### config.mk
export PLATFORM = asap7
export DESIGN_NAME = axi_read_sched
export DESIGN_NICKNAME = d
export VERILOG_FILES = /design/src/rtl/axi_read_sched.sv
export SDC_FILE = /design/constraint.sdc
export NUM_CORES = 1
export LEC_CHECK = 0
export ABC_AREA = 1
export BUFFER_PORTS_ARGS = -buffer_cell BUFx2_ASAP7_75t_R
export CORE_ASPECT_RATIO = 1.1
export CORE_UTILIZATION = 45
export CORNER = BC
export CTS_CLUSTER_DIAMETER = 15
export DETAILED_ROUTE_END_ITERATION = 8
export GPL_TIMING_DRIVEN = 0
export PLACE_DENSITY_LB_ADDON = 0.3
export SYNTH_ARGS = -nofsm -noshare
export SYNTH_HDL_FRONTEND = slang
export SYNTH_SLANG_ARGS = --single-unit
### constraint.sdc
# times in ps, capacitances in fF
create_clock -name clk -period 396 [get_ports clk]
set_clock_uncertainty 20 [all_clocks]
set_input_delay 99 -clock clk [delete_from_list [all_inputs] [get_ports clk]]
set_output_delay 99 -clock clk [all_outputs]
set_load 2 [all_outputs]
### src/rtl/axi_read_sched.sv
// Round-robin read sequencer for two requesters in front of axi_read_block.
// Splits each request into bursts of at most MAX_CHUNK bytes that never cross a 4 KB page.
//
// state | meaning
// IDLE  | arbitrating between req0/req1
// ISSUE | computing next burst, waiting for rb_busy low to pulse rb_start
// WAIT  | burst in flight, waiting for rb_done
// DONE  | signalling completion, updating round-robin pointer
module axi_read_sched #(
    parameter int MAX_CHUNK = 64
) (
    input  logic        clk,
    input  logic        rst_n,
    input  logic        req0_valid,
    input  logic [31:0] req0_addr,
    input  logic [15:0] req0_size,
    output logic        req0_ready,
    output logic        req0_done,
    input  logic        req1_valid,
    input  logic [31:0] req1_addr,
    input  logic [15:0] req1_size,
    output logic        req1_ready,
    output logic        req1_done,
    output logic        rb_start,
    output logic [31:0] rb_addr,
    output logic [15:0] rb_size,
    input  logic        rb_busy,
    input  logic        rb_done,
    output logic        busy,
    output logic        grant_id
);

    typedef enum logic [1:0] {IDLE, ISSUE, WAIT, DONE} state_t;

    localparam logic [15:0] MAX_CHUNK_W = 16'(MAX_CHUNK);

    state_t      state_q, state_d;
    logic [31:0] cur_addr_q, cur_addr_d;
    logic [15:0] remaining_q, remaining_d;
    logic [15:0] chunk_q, chunk_d;
    logic        last_grant_q, last_grant_d;
    logic        grant_id_q, grant_id_d;
    logic        req0_ready_q, req0_ready_d;
    logic        req1_ready_q, req1_ready_d;
    logic        req0_done_q, req0_done_d;
    logic        req1_done_q, req1_done_d;
    logic        rb_start_q, rb_start_d;
    logic [31:0] rb_addr_q, rb_addr_d;
    logic [15:0] rb_size_q, rb_size_d;
    logic        busy_q, busy_d;

    logic [12:0] page_left;
    logic [15:0] chunk_c;
    logic        sel;
    logic [31:0] sel_addr;
    logic [15:0] sel_size;

    // Burst length: min of remaining bytes, MAX_CHUNK and bytes left in the 4 KB page.
    always_comb begin
        page_left = 13'h1000 - {1'b0, cur_addr_q[11:0]};
        chunk_c   = remaining_q;
        if (chunk_c > MAX_CHUNK_W) begin
            chunk_c = MAX_CHUNK_W;
        end
        if (chunk_c > {3'b000, page_left}) begin
            chunk_c = {3'b000, page_left};
        end
    end

    always_comb begin
        sel      = (req0_valid && req1_valid) ? ~last_grant_q : req1_valid;
        sel_addr = sel ? req1_addr : req0_addr;
        sel_size = sel ? req1_size : req0_size;
    end

    always_comb begin
        state_d      = state_q;
        cur_addr_d   = cur_addr_q;
        remaining_d  = remaining_q;
        chunk_d      = chunk_q;
        last_grant_d = last_grant_q;
        grant_id_d   = grant_id_q;
        req0_ready_d = 1'b0;
        req1_ready_d = 1'b0;
        req0_done_d  = 1'b0;
        req1_done_d  = 1'b0;
        rb_start_d   = 1'b0;
        rb_addr_d    = rb_addr_q;
        rb_size_d    = rb_size_q;

        case (state_q)
            IDLE: begin
                if (req0_valid || req1_valid) begin
                    grant_id_d   = sel;
                    req0_ready_d = ~sel;
                    req1_ready_d = sel;
                    cur_addr_d   = sel_addr & ~32'h3;
                    remaining_d  = sel_size & ~16'h3;
                    state_d      = (remaining_d == 16'h0) ? DONE : ISSUE;
                end
            end
            ISSUE: begin
                if (!rb_busy) begin
                    rb_start_d = 1'b1;
                    rb_addr_d  = cur_addr_q;
                    rb_size_d  = chunk_c;
                    chunk_d    = chunk_c;
                    state_d    = WAIT;
                end
            end
            WAIT: begin
                if (rb_done) begin
                    cur_addr_d  = cur_addr_q + {16'h0, chunk_q};
                    remaining_d = remaining_q - chunk_q;
                    if (remaining_q == chunk_q) begin
                        req0_done_d = ~grant_id_q;
                        req1_done_d = grant_id_q;
                        state_d     = DONE;
                    end else begin
                        state_d = ISSUE;
                    end
                end
            end
            DONE: begin
                // Done already pulsed on the WAIT exit; only zero-size requests pulse here.
                if (!(req0_done_q || req1_done_q)) begin
                    req0_done_d = ~grant_id_q;
                    req1_done_d = grant_id_q;
                end
                last_grant_d = grant_id_q;
                state_d      = IDLE;
            end
            default: state_d = IDLE;
        endcase

        busy_d = (state_d != IDLE);
    end

    always_ff @(posedge clk or negedge rst_n) begin
        if (!rst_n) begin
            state_q      <= IDLE;
            cur_addr_q   <= 32'h0;
            remaining_q  <= 16'h0;
            chunk_q      <= 16'h0;
            last_grant_q <= 1'b1;
            grant_id_q   <= 1'b0;
            req0_ready_q <= 1'b0;
            req1_ready_q <= 1'b0;
            req0_done_q  <= 1'b0;
            req1_done_q  <= 1'b0;
            rb_start_q   <= 1'b0;
            rb_addr_q    <= 32'h0;
            rb_size_q    <= 16'h0;
            busy_q       <= 1'b0;
        end else begin
            state_q      <= state_d;
            cur_addr_q   <= cur_addr_d;
            remaining_q  <= remaining_d;
            chunk_q      <= chunk_d;
            last_grant_q <= last_grant_d;
            grant_id_q   <= grant_id_d;
            req0_ready_q <= req0_ready_d;
            req1_ready_q <= req1_ready_d;
            req0_done_q  <= req0_done_d;
            req1_done_q  <= req1_done_d;
            rb_start_q   <= rb_start_d;
            rb_addr_q    <= rb_addr_d;
            rb_size_q    <= rb_size_d;
            busy_q       <= busy_d;
        end
    end

    assign req0_ready = req0_ready_q;
    assign req1_ready = req1_ready_q;
    assign req0_done  = req0_done_q;
    assign req1_done  = req1_done_q;
    assign rb_start   = rb_start_q;
    assign rb_addr    = rb_addr_q;
    assign rb_size    = rb_size_q;
    assign busy       = busy_q;
    assign grant_id   = grant_id_q;

endmodule

==> results of run 1 <==
[worst max-delay path, stage by stage (launching register included)]
cell	delay, ps
DFFASRHQNx1	41
BUFx2	21
INVx1	30
FAx1	34
FAx1	24
INVx1	12
OR2x2	19
AO22x1	27
OA21x2	25
NAND3x1	19
XOR2x2	29
NOR2x1	8
OAI21x1	10
[layout by cell type (no fill, tap or decap), types with 10 or more instances in the layout]
master / count
OAI21x1: 60
NAND3x1: 14
AOI21x1: 55
NOR2x1: 79
AND3x1: 53
XOR2x2: 20
NAND2x1: 67
INVx1: 123
BUFx2: 191
AOI22x1: 23
TIEHIx1: 97
OA21x2: 82
AO21x1: 90
DFFASRHQNx1: 97
AND2x2: 48
BUFx4: 10
[area by class of cell]
class / count / area share, %
multi-input cells: 629 / 49.2
flip-flops and latches: 97 / 27.5
repair buffers: 141 / 8.04
inverters: 126 / 4.15
plain buffers: 61 / 3.54
tie cells: 106 / 3.46
well taps: 122 / 2.66
clock buffers: 11 / 0.947
clock inverters: 5 / 0.555
[power groups by stage]
stage          Combinational (mW)  Sequential [mW]  Clock (mW)
6_report                     1.99            0.751       0.229
5_1_grt                      2.08            0.762       0.241
4_1_cts                      1.99            0.752       0.231
3_5_place_dp                 1.98            0.763           0
3_3_place_gp                 1.97            0.762           0
2_1_floorplan                1.68            0.744           0
[registers in the layout, summed over array words and instances (netlist names)]
name / cells
busy: 1
cur_addr_q: 32
grant_id: 1
last_grant_q: 1
rb_addr: 32
rb_size: 7
rb_start: 1
remaining_q: 16
req0_done: 1
req0_ready: 1
req1_done: 1
req1_ready: 1
state_q: 2
[kinds of logic after synthesis]
kind of cell	synth area share, %
AO/OA/AOI/OAI	30.2
XOR/XNOR	3.40
adder cells (fa/ha/maj)	0.658
buffers and inverters	9.10
flip-flops	32.5
other	0.0774
AND/OR/NAND/NOR	24.0
[stage by stage]
stage	power (mW)	hold WS (ps)	setup slack (ps)	cell area, um^2	std cells
CTS	2.97	20.5	64.1	134	1298
floorplan	2.43	18.3	86.7	118	1019
detailed placement	2.75	19.9	67.9	132	1282
global placement	2.73	19.3	69.7	131	1280
global route	3.08	21.1	52.5	134	1298
finish	2.97	20.9	61.5	134	1298
[metal layers]
layer,GRT usage (%),wire length (um),vias to the layer above
M3,21.6,1360,537
M2,23.5,998,4968
M6,0,0,0
M1,-,-,3401
M7,0,0,-
M5,2.85,108,0
M4,2.26,248,103
[worst paths after layout]
kind                                                    end  cells after the start
worst max-delay path            remaining_q[13]$_DFFE_PN0P_                     12
worst min-delay path             cur_addr_q[19]$_DFFE_PN0P_                      1
worst max register to register  remaining_q[13]$_DFFE_PN0P_                     12
worst min register to register   cur_addr_q[19]$_DFFE_PN0P_                      1
max in group asynchronous          last_grant_q$_DFFE_PN1P_                      2
min in group asynchronous           rb_addr[10]$_DFFE_PN0P_                      1
==> flow_summary.html, run 1 <==
<table>
<tr><th>Metric</th><th>Value</th></tr>
<tr><th colspan="2">Outcome</th></tr>
<tr><td>Outcome</td><td>finished clean</td></tr>
<tr><th colspan="2">Pwr</th></tr>
<tr><td>Combinational cell fraction of total power</td><td>66.9%</td></tr>
<tr><td>Internal power component</td><td>1.53 mW</td></tr>
<tr><td>Net switching component of the power</td><td>1.44 mW</td></tr>
<tr><td>Net switching share of the total power</td><td>between 40% and 50%</td></tr>
<tr><td>Part of the total power dissipated in the clock network</td><td>under 10%</td></tr>
<tr><td>Power density of the placed cells</td><td>between 20000 and 25000 nW/um^2</td></tr>
<tr><td>Proportion of power drawn by flip-flops and latches</td><td>roughly 25%</td></tr>
<tr><td>Leakage Power</td><td>about 70 nW</td></tr>
<tr><td>Highest ir drop seen on vdd</td><td>4.95 mV</td></tr>
<tr><th colspan="2">Worst setup path</th></tr>
<tr><td>Capturing element type of the critical path</td><td>flop</td></tr>
<tr><td>Arrival time worst endpoint</td><td>352 ps</td></tr>
<tr><td>Critical Path Start Type</td><td>flop</td></tr>
<tr><td>Worst-path fanout max</td><td>6</td></tr>
<tr><td>Data required, critical path</td><td>roughly 410 ps</td></tr>
<tr><td>Worst Path Class, Setup</td><td>flop to flop</td></tr>
<tr><td>Worst reg2reg path startpoint</td><td>remaining_q[1]$_DFFE_PN0P_</td></tr>
<tr><td>Start point of the critical path</td><td>remaining_q[1]$_DFFE_PN0P_</td></tr>
<tr><td>Reg-to-reg slack, setup</td><td>61 ps</td></tr>
<tr><th colspan="2">Clocking</th></tr>
<tr><td>Clock Sinks</td><td>97</td></tr>
<tr><td>Hold-fix buffer count after cts</td><td>0</td></tr>
<tr><td>Total CTS buffers</td><td>9</td></tr>
<tr><td>Clock transition at the registers of the reported paths</td><td>24 ps</td></tr>
<tr><td>Count of cells resized by post-cts repair</td><td>0</td></tr>
<tr><td>Clock network latency to the later pin of the worst-skew pair</td><td>51 ps</td></tr>
<tr><td>Max clock buf depth</td><td>2</td></tr>
<tr><td>TritonCTS clock tree</td><td>built</td></tr>
<tr><td>Deepest level of the CTS H-tree</td><td>3</td></tr>
<tr><td>Cell chosen for the clock root</td><td>BUFx4</td></tr>
<tr><td>Number of post-CTS setup repair buffers</td><td>0</td></tr>
<tr><th colspan="2">Route</th></tr>
<tr><td>Wire per inst</td><td>2.09 um</td></tr>
<tr><td>Detailed Route Iter0 Violations</td><td>118</td></tr>
<tr><td>Routed vias</td><td>9009</td></tr>
<tr><td>Wirelength, routed</td><td>approximately 2700 um</td></tr>
<tr><td>Number of nets still failing antenna checks after routing</td><td>0</td></tr>
<tr><td>Number of iterations in the first detailed-routing pass</td><td>3</td></tr>
<tr><td># DRC</td><td>0</td></tr>
<tr><td>Vias per cell</td><td>~6.9</td></tr>
<tr><th colspan="2">Finish</th></tr>
<tr><td>Number of nets in the layout</td><td>1276</td></tr>
<tr><td>Total area of multi-input combinational cells</td><td>65.9 um^2</td></tr>
<tr><td>Antenna cells</td><td>0</td></tr>
<tr><td>Relative area change from synthesis to final layout</td><td>18.5%</td></tr>
<tr><td>Fin util</td><td>54.0%</td></tr>
<tr><td>Area taken by flip-flops and latches</td><td>36.8 um^2</td></tr>
<tr><td>Filler cell count in the final layout</td><td>1451</td></tr>
<tr><td>Ratio of cells with drive above 1 in the final layout</td><td>33.1%</td></tr>
<tr><th colspan="2">Floorplanning</th></tr>
<tr><td>Number of I/O pins</td><td>157</td></tr>
<tr><td>Overall die width</td><td>around 17 um</td></tr>
<tr><td>Die Outline Area</td><td>319 um^2</td></tr>
<tr><td>Die outline height</td><td>between 15 and 20 um</td></tr>
<tr><td>Placeable Area</td><td>roughly 250 um^2</td></tr>
<tr><td>Starting Density</td><td>between 40% and 50%</td></tr>
<tr><td>Row Count</td><td>61</td></tr>
<tr><th colspan="2">Timing</th></tr>
<tr><td>Max-slew violation count</td><td>0</td></tr>
<tr><td>Setup tns final</td><td>0 ps</td></tr>
<tr><td>Hold Violations, Final</td><td>0</td></tr>
<tr><td>Pin slew with the least headroom to its limit</td><td>142 ps</td></tr>
<tr><td>Worst max-slew margin expressed relative to the limit</td><td>55.5%</td></tr>
<tr><td>Setup repair after global routing missed its margin</td><td>false</td></tr>
<tr><td>Maximum clock rate</td><td>2.99 GHz</td></tr>
<tr><td>Tmin final</td><td>335 ps</td></tr>
<tr><td>Endpoints failing setup</td><td>0</td></tr>
<tr><td>Portion of the clock cycle consumed by the worst path in the final layout</td><td>84.5%</td></tr>
<tr><th colspan="2">Place</th></tr>
<tr><td>Dpl hpwl</td><td>2190 um</td></tr>
<tr><td>Routability cong.</td><td>0.566</td></tr>
<tr><td>Buffers added on ports</td><td>139</td></tr>
<tr><th colspan="2">Logic synthesis</th></tr>
<tr><td>Distinct cells, synth</td><td>36</td></tr>
<tr><td>Async set or reset register ratio after synthesis</td><td>100%</td></tr>
<tr><td>Count of mapped cells out of synthesis</td><td>915</td></tr>
<tr><td>Share of the synthesized area in the top cell type</td><td>32.5%</td></tr>
<tr><td>Dominant register cell in the synthesized netlist</td><td>DFFASRHQNx1</td></tr>
<tr><td>Total standard cell area after synthesis</td><td>~110 um^2</td></tr>
<tr><td>Cell taking the most area after synthesis</td><td>DFFASRHQNx1</td></tr>
<tr><td>Most common library cells after synthesis</td><td>INVx1 (123), DFFASRHQNx1 (97), AO21x1 (90)</td></tr>
<tr><td>Number of storage elements in the synthesis netlist</td><td>97</td></tr>
<tr><td>Average footprint of a synthesized cell</td><td>0.124 um^2</td></tr>
<tr><td>Seq/Total Area, Yosys</td><td>32.5%</td></tr>
<tr><td>Synth warn</td><td>1</td></tr>
<tr><td>Most common cell in the synthesized netlist</td><td>INVx1</td></tr>
<tr><td>Area contributors post-synth</td><td>DFFASRHQNx1 (33%), OA21x2 (7.4%), AO21x1 (7.0%), OAI21x1 (6.2%), NOR2x1 (6.1%)</td></tr>
<tr><th colspan="2">Job</th></tr>
<tr><td>Number of max-cap violations</td><td>0</td></tr>
<tr><th colspan="2">Worst hold path</th></tr>
<tr><td>Source of the worst hold timing path</td><td>cur_addr_q[19]$_DFFE_PN0P_</td></tr>
<tr><td>Kind of path behind the tightest hold check</td><td>flop to flop</td></tr>
<tr><th colspan="2">Global routing</th></tr>
<tr><td>Largest net degree at the start of global routing</td><td>39</td></tr>
<tr><td>Global-route wire length before repair</td><td>~4200 um</td></tr>
<tr><td>Vias in the first global route</td><td>8427</td></tr>
<tr><td>Total Routing Usage GR</td><td>10.3%</td></tr>
<tr><td>Remaining global-route overflow</td><td>0</td></tr>
</table>
Power figures use the tool's default switching activity.
==> run 2: changes to the inputs <==
==> constraint.sdc (replaced) <==
# times in ps, capacitances in fF
create_clock -name clk -period 305 [get_ports clk]
set_clock_uncertainty 20 [all_clocks]
set_input_delay 76.25 -clock clk [delete_from_list [all_inputs] [get_ports clk]]
set_output_delay 76.25 -clock clk [all_outputs]
set_load 2 [all_outputs]
==> run 2 against run 1 <==
  * Routed wire length rose by 0.99%
  * Setup slack worse by 52 ps
  * Global-route usage is 0.19 points higher
  * Critical endpoint unchanged
  * Hold slack worse by 11 ps
  * Flip-flop and latch count unchanged
  * Fmax up 13%
  * Via count is 1.1% higher
  * Die area did not move
==> flow_summary.html, run 2 (same netlist as run 1, synthesis figures left out) <==
<table>
<tr><th>Metric</th><th>Value</th></tr>
<tr><th colspan="2">Outcome</th></tr>
<tr><td>Outcome</td><td>finished clean</td></tr>
<tr><th colspan="2">Place</th></tr>
<tr><td>Routability cong.</td><td>roughly 0.56</td></tr>
<tr><td>Instance area at placement</td><td>approximately 130 um^2</td></tr>
<tr><td>Dpl hpwl</td><td>2170 um</td></tr>
<tr><td>Buffers added on ports</td><td>139</td></tr>
<tr><td>Placement-stage worst setup slack</td><td>-7.91 ps</td></tr>
<tr><th colspan="2">Pwr</th></tr>
<tr><td>Internal power component</td><td>between 2 and 2.5 mW</td></tr>
<tr><td>Net switching share of the total power</td><td>48.1%</td></tr>
<tr><td>Power density of the placed cells</td><td>28900 nW/um^2</td></tr>
<tr><td>Proportion of power drawn by flip-flops and latches</td><td>24.4%</td></tr>
<tr><td>Leakage Power</td><td>73.4 nW</td></tr>
<tr><td>Part of the total power dissipated in the clock network</td><td>7.8%</td></tr>
<tr><td>Net switching component of the power</td><td>between 1.5 and 2 mW</td></tr>
<tr><td>Overall power consumption</td><td>3.94 mW</td></tr>
<tr><td>Combinational cell fraction of total power</td><td>between 60% and 70%</td></tr>
<tr><td>Highest ir drop seen on vdd</td><td>7.63 mV</td></tr>
<tr><th colspan="2">Route</th></tr>
<tr><td>Detailed Route Iter0 Violations</td><td>approximately 160</td></tr>
<tr><td># DRC</td><td>0</td></tr>
<tr><td>Number of nets still failing antenna checks after routing</td><td>0</td></tr>
<tr><td>Vias per cell</td><td>6.90</td></tr>
<tr><td>Routed vias</td><td>9106</td></tr>
<tr><td>Wire per inst</td><td>about 2.1 um</td></tr>
<tr><td>Wirelength, routed</td><td>around 2700 um</td></tr>
<tr><td>Number of iterations in the first detailed-routing pass</td><td>4</td></tr>
<tr><th colspan="2">Global routing</th></tr>
<tr><td>Vias in the first global route</td><td>8329</td></tr>
<tr><td>Largest net degree at the start of global routing</td><td>between 40 and 50</td></tr>
<tr><td>Total Routing Usage GR</td><td>10.5%</td></tr>
<tr><td>Remaining global-route overflow</td><td>0</td></tr>
<tr><td>Global-route wire length before repair</td><td>between 4000 and 5000 um</td></tr>
<tr><th colspan="2">Worst setup path</th></tr>
<tr><td>Arrival time worst endpoint</td><td>314 ps</td></tr>
<tr><td>Most frequent cell on the critical path</td><td>FAx1</td></tr>
<tr><td>Worst-path fanout max</td><td>6</td></tr>
<tr><td>Critical path buffers and inverters</td><td>2</td></tr>
<tr><td>Critical Path Max Stage Delay</td><td>41 ps</td></tr>
<tr><td>Worst Path Class, Setup</td><td>flop to flop</td></tr>
<tr><td>Cell class contributing the biggest share of worst-path delay</td><td>compound AO/OA/AOI/OAI gates</td></tr>
<tr><td>Critical Path Start Type</td><td>flop</td></tr>
<tr><td>Capturing element type of the critical path</td><td>flop</td></tr>
<tr><td>Cell-by-cell trace of the critical path</td><td>BUFx3, NAND2x1, FAx1, FAx1, INVx1, OR2x2, AO22x2, OA21x2, NAND3x2, XOR2x2, NOR2x1, OAI21x1</td></tr>
<tr><td>Critical-path top delay cell</td><td>DFFASRHQNx1</td></tr>
<tr><td>Data required, critical path</td><td>roughly 320 ps</td></tr>
<tr><th colspan="2">Timing</th></tr>
<tr><td>Worst setup slack after layout</td><td>9.08 ps</td></tr>
<tr><td>Worst max-slew margin expressed relative to the limit</td><td>73.0%</td></tr>
<tr><td>Worst slack on hold paths</td><td>a little under 10 ps</td></tr>
<tr><td>Setup repair after global routing missed its margin</td><td>false</td></tr>
<tr><td>Max-slew violation count</td><td>0</td></tr>
<tr><td>Tmin final</td><td>a little under 300 ps</td></tr>
<tr><td>Maximum clock rate</td><td>between 3 and 4 GHz</td></tr>
<tr><td>Endpoints failing setup</td><td>0</td></tr>
<tr><td>Hold Violations, Final</td><td>0</td></tr>
<tr><td>Pin slew with the least headroom to its limit</td><td>~86 ps</td></tr>
<tr><td>Portion of the clock cycle consumed by the worst path in the final layout</td><td>97.0%</td></tr>
<tr><th colspan="2">Clocking</th></tr>
<tr><td>Deepest level of the CTS H-tree</td><td>3</td></tr>
<tr><td>Clock network latency to the later pin of the worst-skew pair</td><td>52 ps</td></tr>
<tr><td>TritonCTS clock tree</td><td>built</td></tr>
<tr><td>Max clock buf depth</td><td>2</td></tr>
<tr><td>Clock transition at the registers of the reported paths</td><td>24 ps</td></tr>
<tr><td>Hold-fix buffer count after cts</td><td>0</td></tr>
<tr><td>Clock Sinks</td><td>97</td></tr>
<tr><td>Cell chosen for the clock root</td><td>BUFx4</td></tr>
<tr><td>Total CTS buffers</td><td>9</td></tr>
<tr><th colspan="2">Job</th></tr>
<tr><td>Number of max-cap violations</td><td>0</td></tr>
<tr><th colspan="2">Finish</th></tr>
<tr><td>Number of nets in the layout</td><td>1298</td></tr>
<tr><td>Fin area</td><td>between 100 and 150 um^2</td></tr>
<tr><td>Most frequent cells in the layout</td><td>BUFx2 (190), INVx1 (119), DFFASRHQNx1 (97), TIEHIx1 (97), AO21x1 (90)</td></tr>
<tr><td>Antenna cells</td><td>0</td></tr>
<tr><td>Leading cell type in the layout, fill and taps excluded</td><td>BUFx2</td></tr>
<tr><td>Relative area change from synthesis to final layout</td><td>20.5%</td></tr>
<tr><td>Ratio of cells with drive above 1 in the final layout</td><td>35.1%</td></tr>
<tr><th colspan="2">Floorplanning</th></tr>
<tr><td>Placeable Area</td><td>248 um^2</td></tr>
<tr><td>Die outline height</td><td>approximately 19 um</td></tr>
<tr><td>Row Count</td><td>61</td></tr>
<tr><td>Die Outline Area</td><td>319 um^2</td></tr>
<tr><td>Starting Density</td><td>45.6%</td></tr>
<tr><td>Number of I/O pins</td><td>157</td></tr>
<tr><td>Overall die width</td><td>17.1 um</td></tr>
<tr><th colspan="2">Worst hold path</th></tr>
<tr><td>Kind of path behind the tightest hold check</td><td>input port to async pin</td></tr>
</table>
==> run 2: layout make-up <==
class	instances	area, um^2
fill	1438	112
multi-input combinational	629	66.1
sequential	97	36.8
timing repair buffer	163	12.7
inverter	126	5.63
buffer	61	4.75
tie	106	4.64
tap	122	3.56
clock buffer	11	1.33
clock inverter	5	0.744
==> run 2: worst register-to-register path: stages (launching register included) <==
cell and delay (ps):
DFFASRHQNx1 41, BUFx3 20, NAND2x1 14, FAx1 26, FAx1 22, INVx1 11, OR2x2 19, AO22x2 23
OA21x2 26, NAND3x2 16, XOR2x2 28, NOR2x1 8, OAI21x1 10
==> run 2: power groups by stage <==
stage	clock (mW)	sequential, mW	combinational [mW]
6_report	0.308	0.961	2.67
5_1_grt	0.324	0.975	2.78
4_1_cts	0.310	0.969	2.62
3_5_place_dp	0	0.991	2.57
3_3_place_gp	0	0.991	2.55
2_1_floorplan	0	0.967	2.19
==> run 2: stage by stage <==
step                utilization [%]  cells  TNS (ps)
floorplan                         -   1019         0
detailed placement             53.2   1282     -53.9
finish                         54.9   1320         0
global placement               52.9   1280     -44.4
CTS                            54.4   1307         0
global route                   54.9   1320         0
==> run 2: worst paths after layout <==
path / from / to / slack [ps] / cells past startpoint
max: remaining_q[0]$_DFFE_PN0P_ / remaining_q[13]$_DFFE_PN0P_ / 9 / 12
min: rst_n / rb_start$_DFF_PN0_ / 10 / 1
max reg2reg: remaining_q[0]$_DFFE_PN0P_ / remaining_q[13]$_DFFE_PN0P_ / 9 / 12
min reg2reg: cur_addr_q[19]$_DFFE_PN0P_ / cur_addr_q[19]$_DFFE_PN0P_ / 20 / 1
max in group asynchronous: rst_n / cur_addr_q[24]$_DFFE_PN0P_ / 164 / 3
min in group clk: rb_busy / state_q[0]$_DFF_PN0_ / 20 / 2
==> run 2: per-layer routing <==
metal / GRT usage, % / vias to the layer above / routed length [um]
M7: 0 / - / 0
M6: 0 / 0 / 0
M5: 2.80 / 0 / 96
M4: 2.29 / 108 / 259
M3: 21.7 / 550 / 1380
M2: 24.4 / 5004 / 1010
M1: - / 3444 / -
==> run 2: timing repair <==
action,in CTS,in global routing
pin swaps,3,7
resized for setup,3,7
endpoints found under the setup margin,10,19
setup buffers,9,13
==> run 3: changes to the inputs <==
--- a/config.mk
+++ b/config.mk
@@ -14,6 +14,7 @@
 export DETAILED_ROUTE_END_ITERATION = 8
 export GPL_TIMING_DRIVEN = 0
 export PLACE_DENSITY_LB_ADDON = 0.3
+export REMOVE_ABC_BUFFERS = 1
 export SYNTH_ARGS = -nofsm -noshare
 export SYNTH_HDL_FRONTEND = slang
 export SYNTH_SLANG_ARGS = --single-unit
==> run 3 against run 2 <==
  * Register-to-register slack got worse by 6 ps
  * First-iteration DRC count fell by 12%
  * Critical path depth decreased by 5
  * Cell count decreased by 2.9%
  * Flip-flop and latch count did not move
  * Total power is 0.58% lower
==> flow_summary.html, run 3 (same netlist as run 1, synthesis figures left out) <==
<table>
<tr><th>Metric</th><th>Value</th></tr>
<tr><th colspan="2">Finish</th></tr>
<tr><td>Leading cell type in the layout, fill and taps excluded</td><td>BUFx2</td></tr>
<tr><td>Total area of multi-input combinational cells</td><td>66.6 um^2</td></tr>
<tr><td>Antenna cells</td><td>0</td></tr>
<tr><td>Filler cell count in the final layout</td><td>1431</td></tr>
<tr><td>Ratio of cells with drive above 1 in the final layout</td><td>33.2%</td></tr>
<tr><td>Area taken by flip-flops and latches</td><td>about 37 um^2</td></tr>
<tr><td>Final standard cell count with taps included and fillers excluded</td><td>roughly 1300</td></tr>
<tr><td>Relative area change from synthesis to final layout</td><td>19.4%</td></tr>
<tr><td>Most frequent cells in the layout</td><td>BUFx2 (139), INVx1 (115), DFFASRHQNx1 (97), TIEHIx1 (97), AO21x1 (90)</td></tr>
<tr><td>Number of nets in the layout</td><td>1260</td></tr>
<tr><th colspan="2">Timing</th></tr>
<tr><td>Setup repair after global routing missed its margin</td><td>true</td></tr>
<tr><td>Max-slew violation count</td><td>0</td></tr>
<tr><td>Endpoints failing setup</td><td>0</td></tr>
<tr><td>Pin slew with the least headroom to its limit</td><td>209 ps</td></tr>
<tr><td>Tmin final</td><td>302 ps</td></tr>
<tr><td>Worst slack on hold paths</td><td>roughly 18 ps</td></tr>
<tr><td>Portion of the clock cycle consumed by the worst path in the final layout</td><td>99.1%</td></tr>
<tr><td>Worst max-slew margin expressed relative to the limit</td><td>34.6%</td></tr>
<tr><td>Maximum clock rate</td><td>roughly 3.3 GHz</td></tr>
<tr><td>Hold Violations, Final</td><td>0</td></tr>
<tr><th colspan="2">Job</th></tr>
<tr><td>Number of max-cap violations</td><td>0</td></tr>
<tr><th colspan="2">Worst setup path</th></tr>
<tr><td>Worst-path fanout max</td><td>35</td></tr>
<tr><td>Reg-to-reg slack, setup</td><td>3 ps</td></tr>
<tr><td>Worst reg2reg path startpoint</td><td>state_q[1]$_DFF_PN0_</td></tr>
<tr><td>FF-to-FF path depth</td><td>7</td></tr>
<tr><td>Reg-to-reg critical path endpoint</td><td>remaining_q[9]$_DFFE_PN0P_</td></tr>
<tr><td>Arrival time worst endpoint</td><td>321 ps</td></tr>
<tr><td>Capturing element type of the critical path</td><td>flop</td></tr>
<tr><td>Worst Path Class, Setup</td><td>flop to flop</td></tr>
<tr><td>Data required, critical path</td><td>between 300 and 400 ps</td></tr>
<tr><td>Critical Path Start Type</td><td>flop</td></tr>
<tr><th colspan="2">Floorplanning</th></tr>
<tr><td>Row Count</td><td>61</td></tr>
<tr><td>Starting Density</td><td>between 40% and 50%</td></tr>
<tr><td>Die outline height</td><td>18.6 um</td></tr>
<tr><td>Placeable Area</td><td>roughly 250 um^2</td></tr>
<tr><td>Overall die width</td><td>17.1 um</td></tr>
<tr><td>Die Outline Area</td><td>approximately 320 um^2</td></tr>
<tr><td>Number of I/O pins</td><td>between 150 and 200</td></tr>
<tr><th colspan="2">Global routing</th></tr>
<tr><td>Vias in the first global route</td><td>approximately 8400</td></tr>
<tr><td>Global-route wire length before repair</td><td>4180 um</td></tr>
<tr><td>Largest net degree at the start of global routing</td><td>45</td></tr>
<tr><td>Total Routing Usage GR</td><td>10.1%</td></tr>
<tr><td>Remaining global-route overflow</td><td>0</td></tr>
<tr><th colspan="2">Place</th></tr>
<tr><td>Dpl hpwl</td><td>around 1800 um</td></tr>
<tr><td>Routability cong.</td><td>0.566</td></tr>
<tr><td>Placed cells</td><td>around 1200</td></tr>
<tr><td>Buffers added on ports</td><td>139</td></tr>
<tr><th colspan="2">Route</th></tr>
<tr><td>Wirelength, routed</td><td>2640 um</td></tr>
<tr><td>Detailed Route Iter0 Violations</td><td>139</td></tr>
<tr><td>Routed M2 length</td><td>965 um</td></tr>
<tr><td>Routed vias</td><td>8818</td></tr>
<tr><td>Detailed-routed wire length on M3</td><td>between 1000 and 1500 um</td></tr>
<tr><td>Number of iterations in the first detailed-routing pass</td><td>3</td></tr>
<tr><td>M4 WL</td><td>about 220 um</td></tr>
<tr><td>Vias per cell</td><td>6.88</td></tr>
<tr><td>Wire per inst</td><td>2.06 um</td></tr>
<tr><td>Number of nets still failing antenna checks after routing</td><td>0</td></tr>
<tr><td># DRC</td><td>0</td></tr>
<tr><th colspan="2">Pwr</th></tr>
<tr><td>Overall power consumption</td><td>between 3 and 4 mW</td></tr>
<tr><td>Power density of the placed cells</td><td>29000 nW/um^2</td></tr>
<tr><td>Leakage Power</td><td>73.3 nW</td></tr>
<tr><td>Highest ir drop seen on vdd</td><td>7.43 mV</td></tr>
<tr><th colspan="2">Clocking</th></tr>
<tr><td>Clock transition at the registers of the reported paths</td><td>24 ps</td></tr>
<tr><td>Deepest level of the CTS H-tree</td><td>3</td></tr>
<tr><td>Total CTS buffers</td><td>9</td></tr>
<tr><td>Clock network latency to the later pin of the worst-skew pair</td><td>~54 ps</td></tr>
<tr><td>Cell chosen for the clock root</td><td>BUFx4</td></tr>
<tr><td>Hold-fix buffer count after cts</td><td>0</td></tr>
<tr><td>Max clock buf depth</td><td>2</td></tr>
<tr><td>Clock Sinks</td><td>97</td></tr>
<tr><td>TritonCTS clock tree</td><td>built</td></tr>
<tr><th colspan="2">Worst hold path</th></tr>
<tr><td>Kind of path behind the tightest hold check</td><td>input port to async pin</td></tr>
<tr><th colspan="2">Outcome</th></tr>
<tr><td>Outcome</td><td>finished clean</td></tr>
</table>
-- run 3: timing repair --
item / CTS / global route
gates resized for setup: 12 / 10
gates cloned: 3 / 0
hold endpoints to repair: 0 / 0
endpoints found under the setup margin: 89 / 26
setup buffers: 31 / 6
pin swaps: 5 / 6
-- run 3: layout make-up --
type	instances	share of cell area, %
timing repair buffer	183	11.5
tie	106	3.43
multi-input combinational	632	49.3
tap	122	2.63
sequential	97	27.2
clock inverter	6	0.745
clock buffer	10	0.810
inverter	126	4.30
-- run 3: worst max-delay path by stage --
stage | start | endpoint | slack, ps | cells past startpoint
2_1_floorplan | req0_valid | remaining_q[3]$_DFFE_PN0P_ | -197 | 6
5_1_grt | rb_size[0]$_DFFE_PN0P_ | remaining_q[13]$_DFFE_PN0P_ | -3 | 12
3_3_place_gp | req0_valid | remaining_q[4]$_DFFE_PN0P_ | -329 | 7
4_1_cts | rb_size[0]$_DFFE_PN0P_ | remaining_q[13]$_DFFE_PN0P_ | 1 | 12
6_report | state_q[1]$_DFF_PN0_ | remaining_q[9]$_DFFE_PN0P_ | 3 | 7
3_5_place_dp | req0_valid | busy$_DFF_PN0_ | -225 | 9
-- run 3: through the flow --
step	utilization, %	cell area (um^2)	TNS [ps]	setup WS, ps
floorplan	-	113	-10117	-197
global placement	51.0	127	-18868	-329
detailed placement	51.9	129	-12454	-225
CTS	54.1	134	0	1.04
global route	54.4	135	-3.22	-3.22
finish	54.4	135	0	2.64
-- run 3: where the power goes --
group	internal [mW]	leakage, nW	switching [mW]
registers	0.781	11.2	0.211
logic	1.15	60.8	1.48
clock network	0.102	1.29	0.190
total	2.03	73.3	1.88
-- run 3: worst max-delay path, stage by stage, from the launching register on --
cell         delay (ps)
DFFASRHQNx1          61
NAND2x1              18
AOI21x1              29
NOR2x2               19
BUFx16f              21
INVx5                36
OA21x2               25
AO22x1               16
-- run 3: metal layers --
metal | track usage [%] | share of wire, % | vias to the layer above
M1 | - | - | 3373
M2 | 21.7 | 37 | 4849
M3 | 22.1 | 52 | 491
M4 | 2.50 | 8.3 | 105
M5 | 2.61 | 3.6 | 0
M6 | 0 | 0 | 0
M7 | 0 | 0 | -
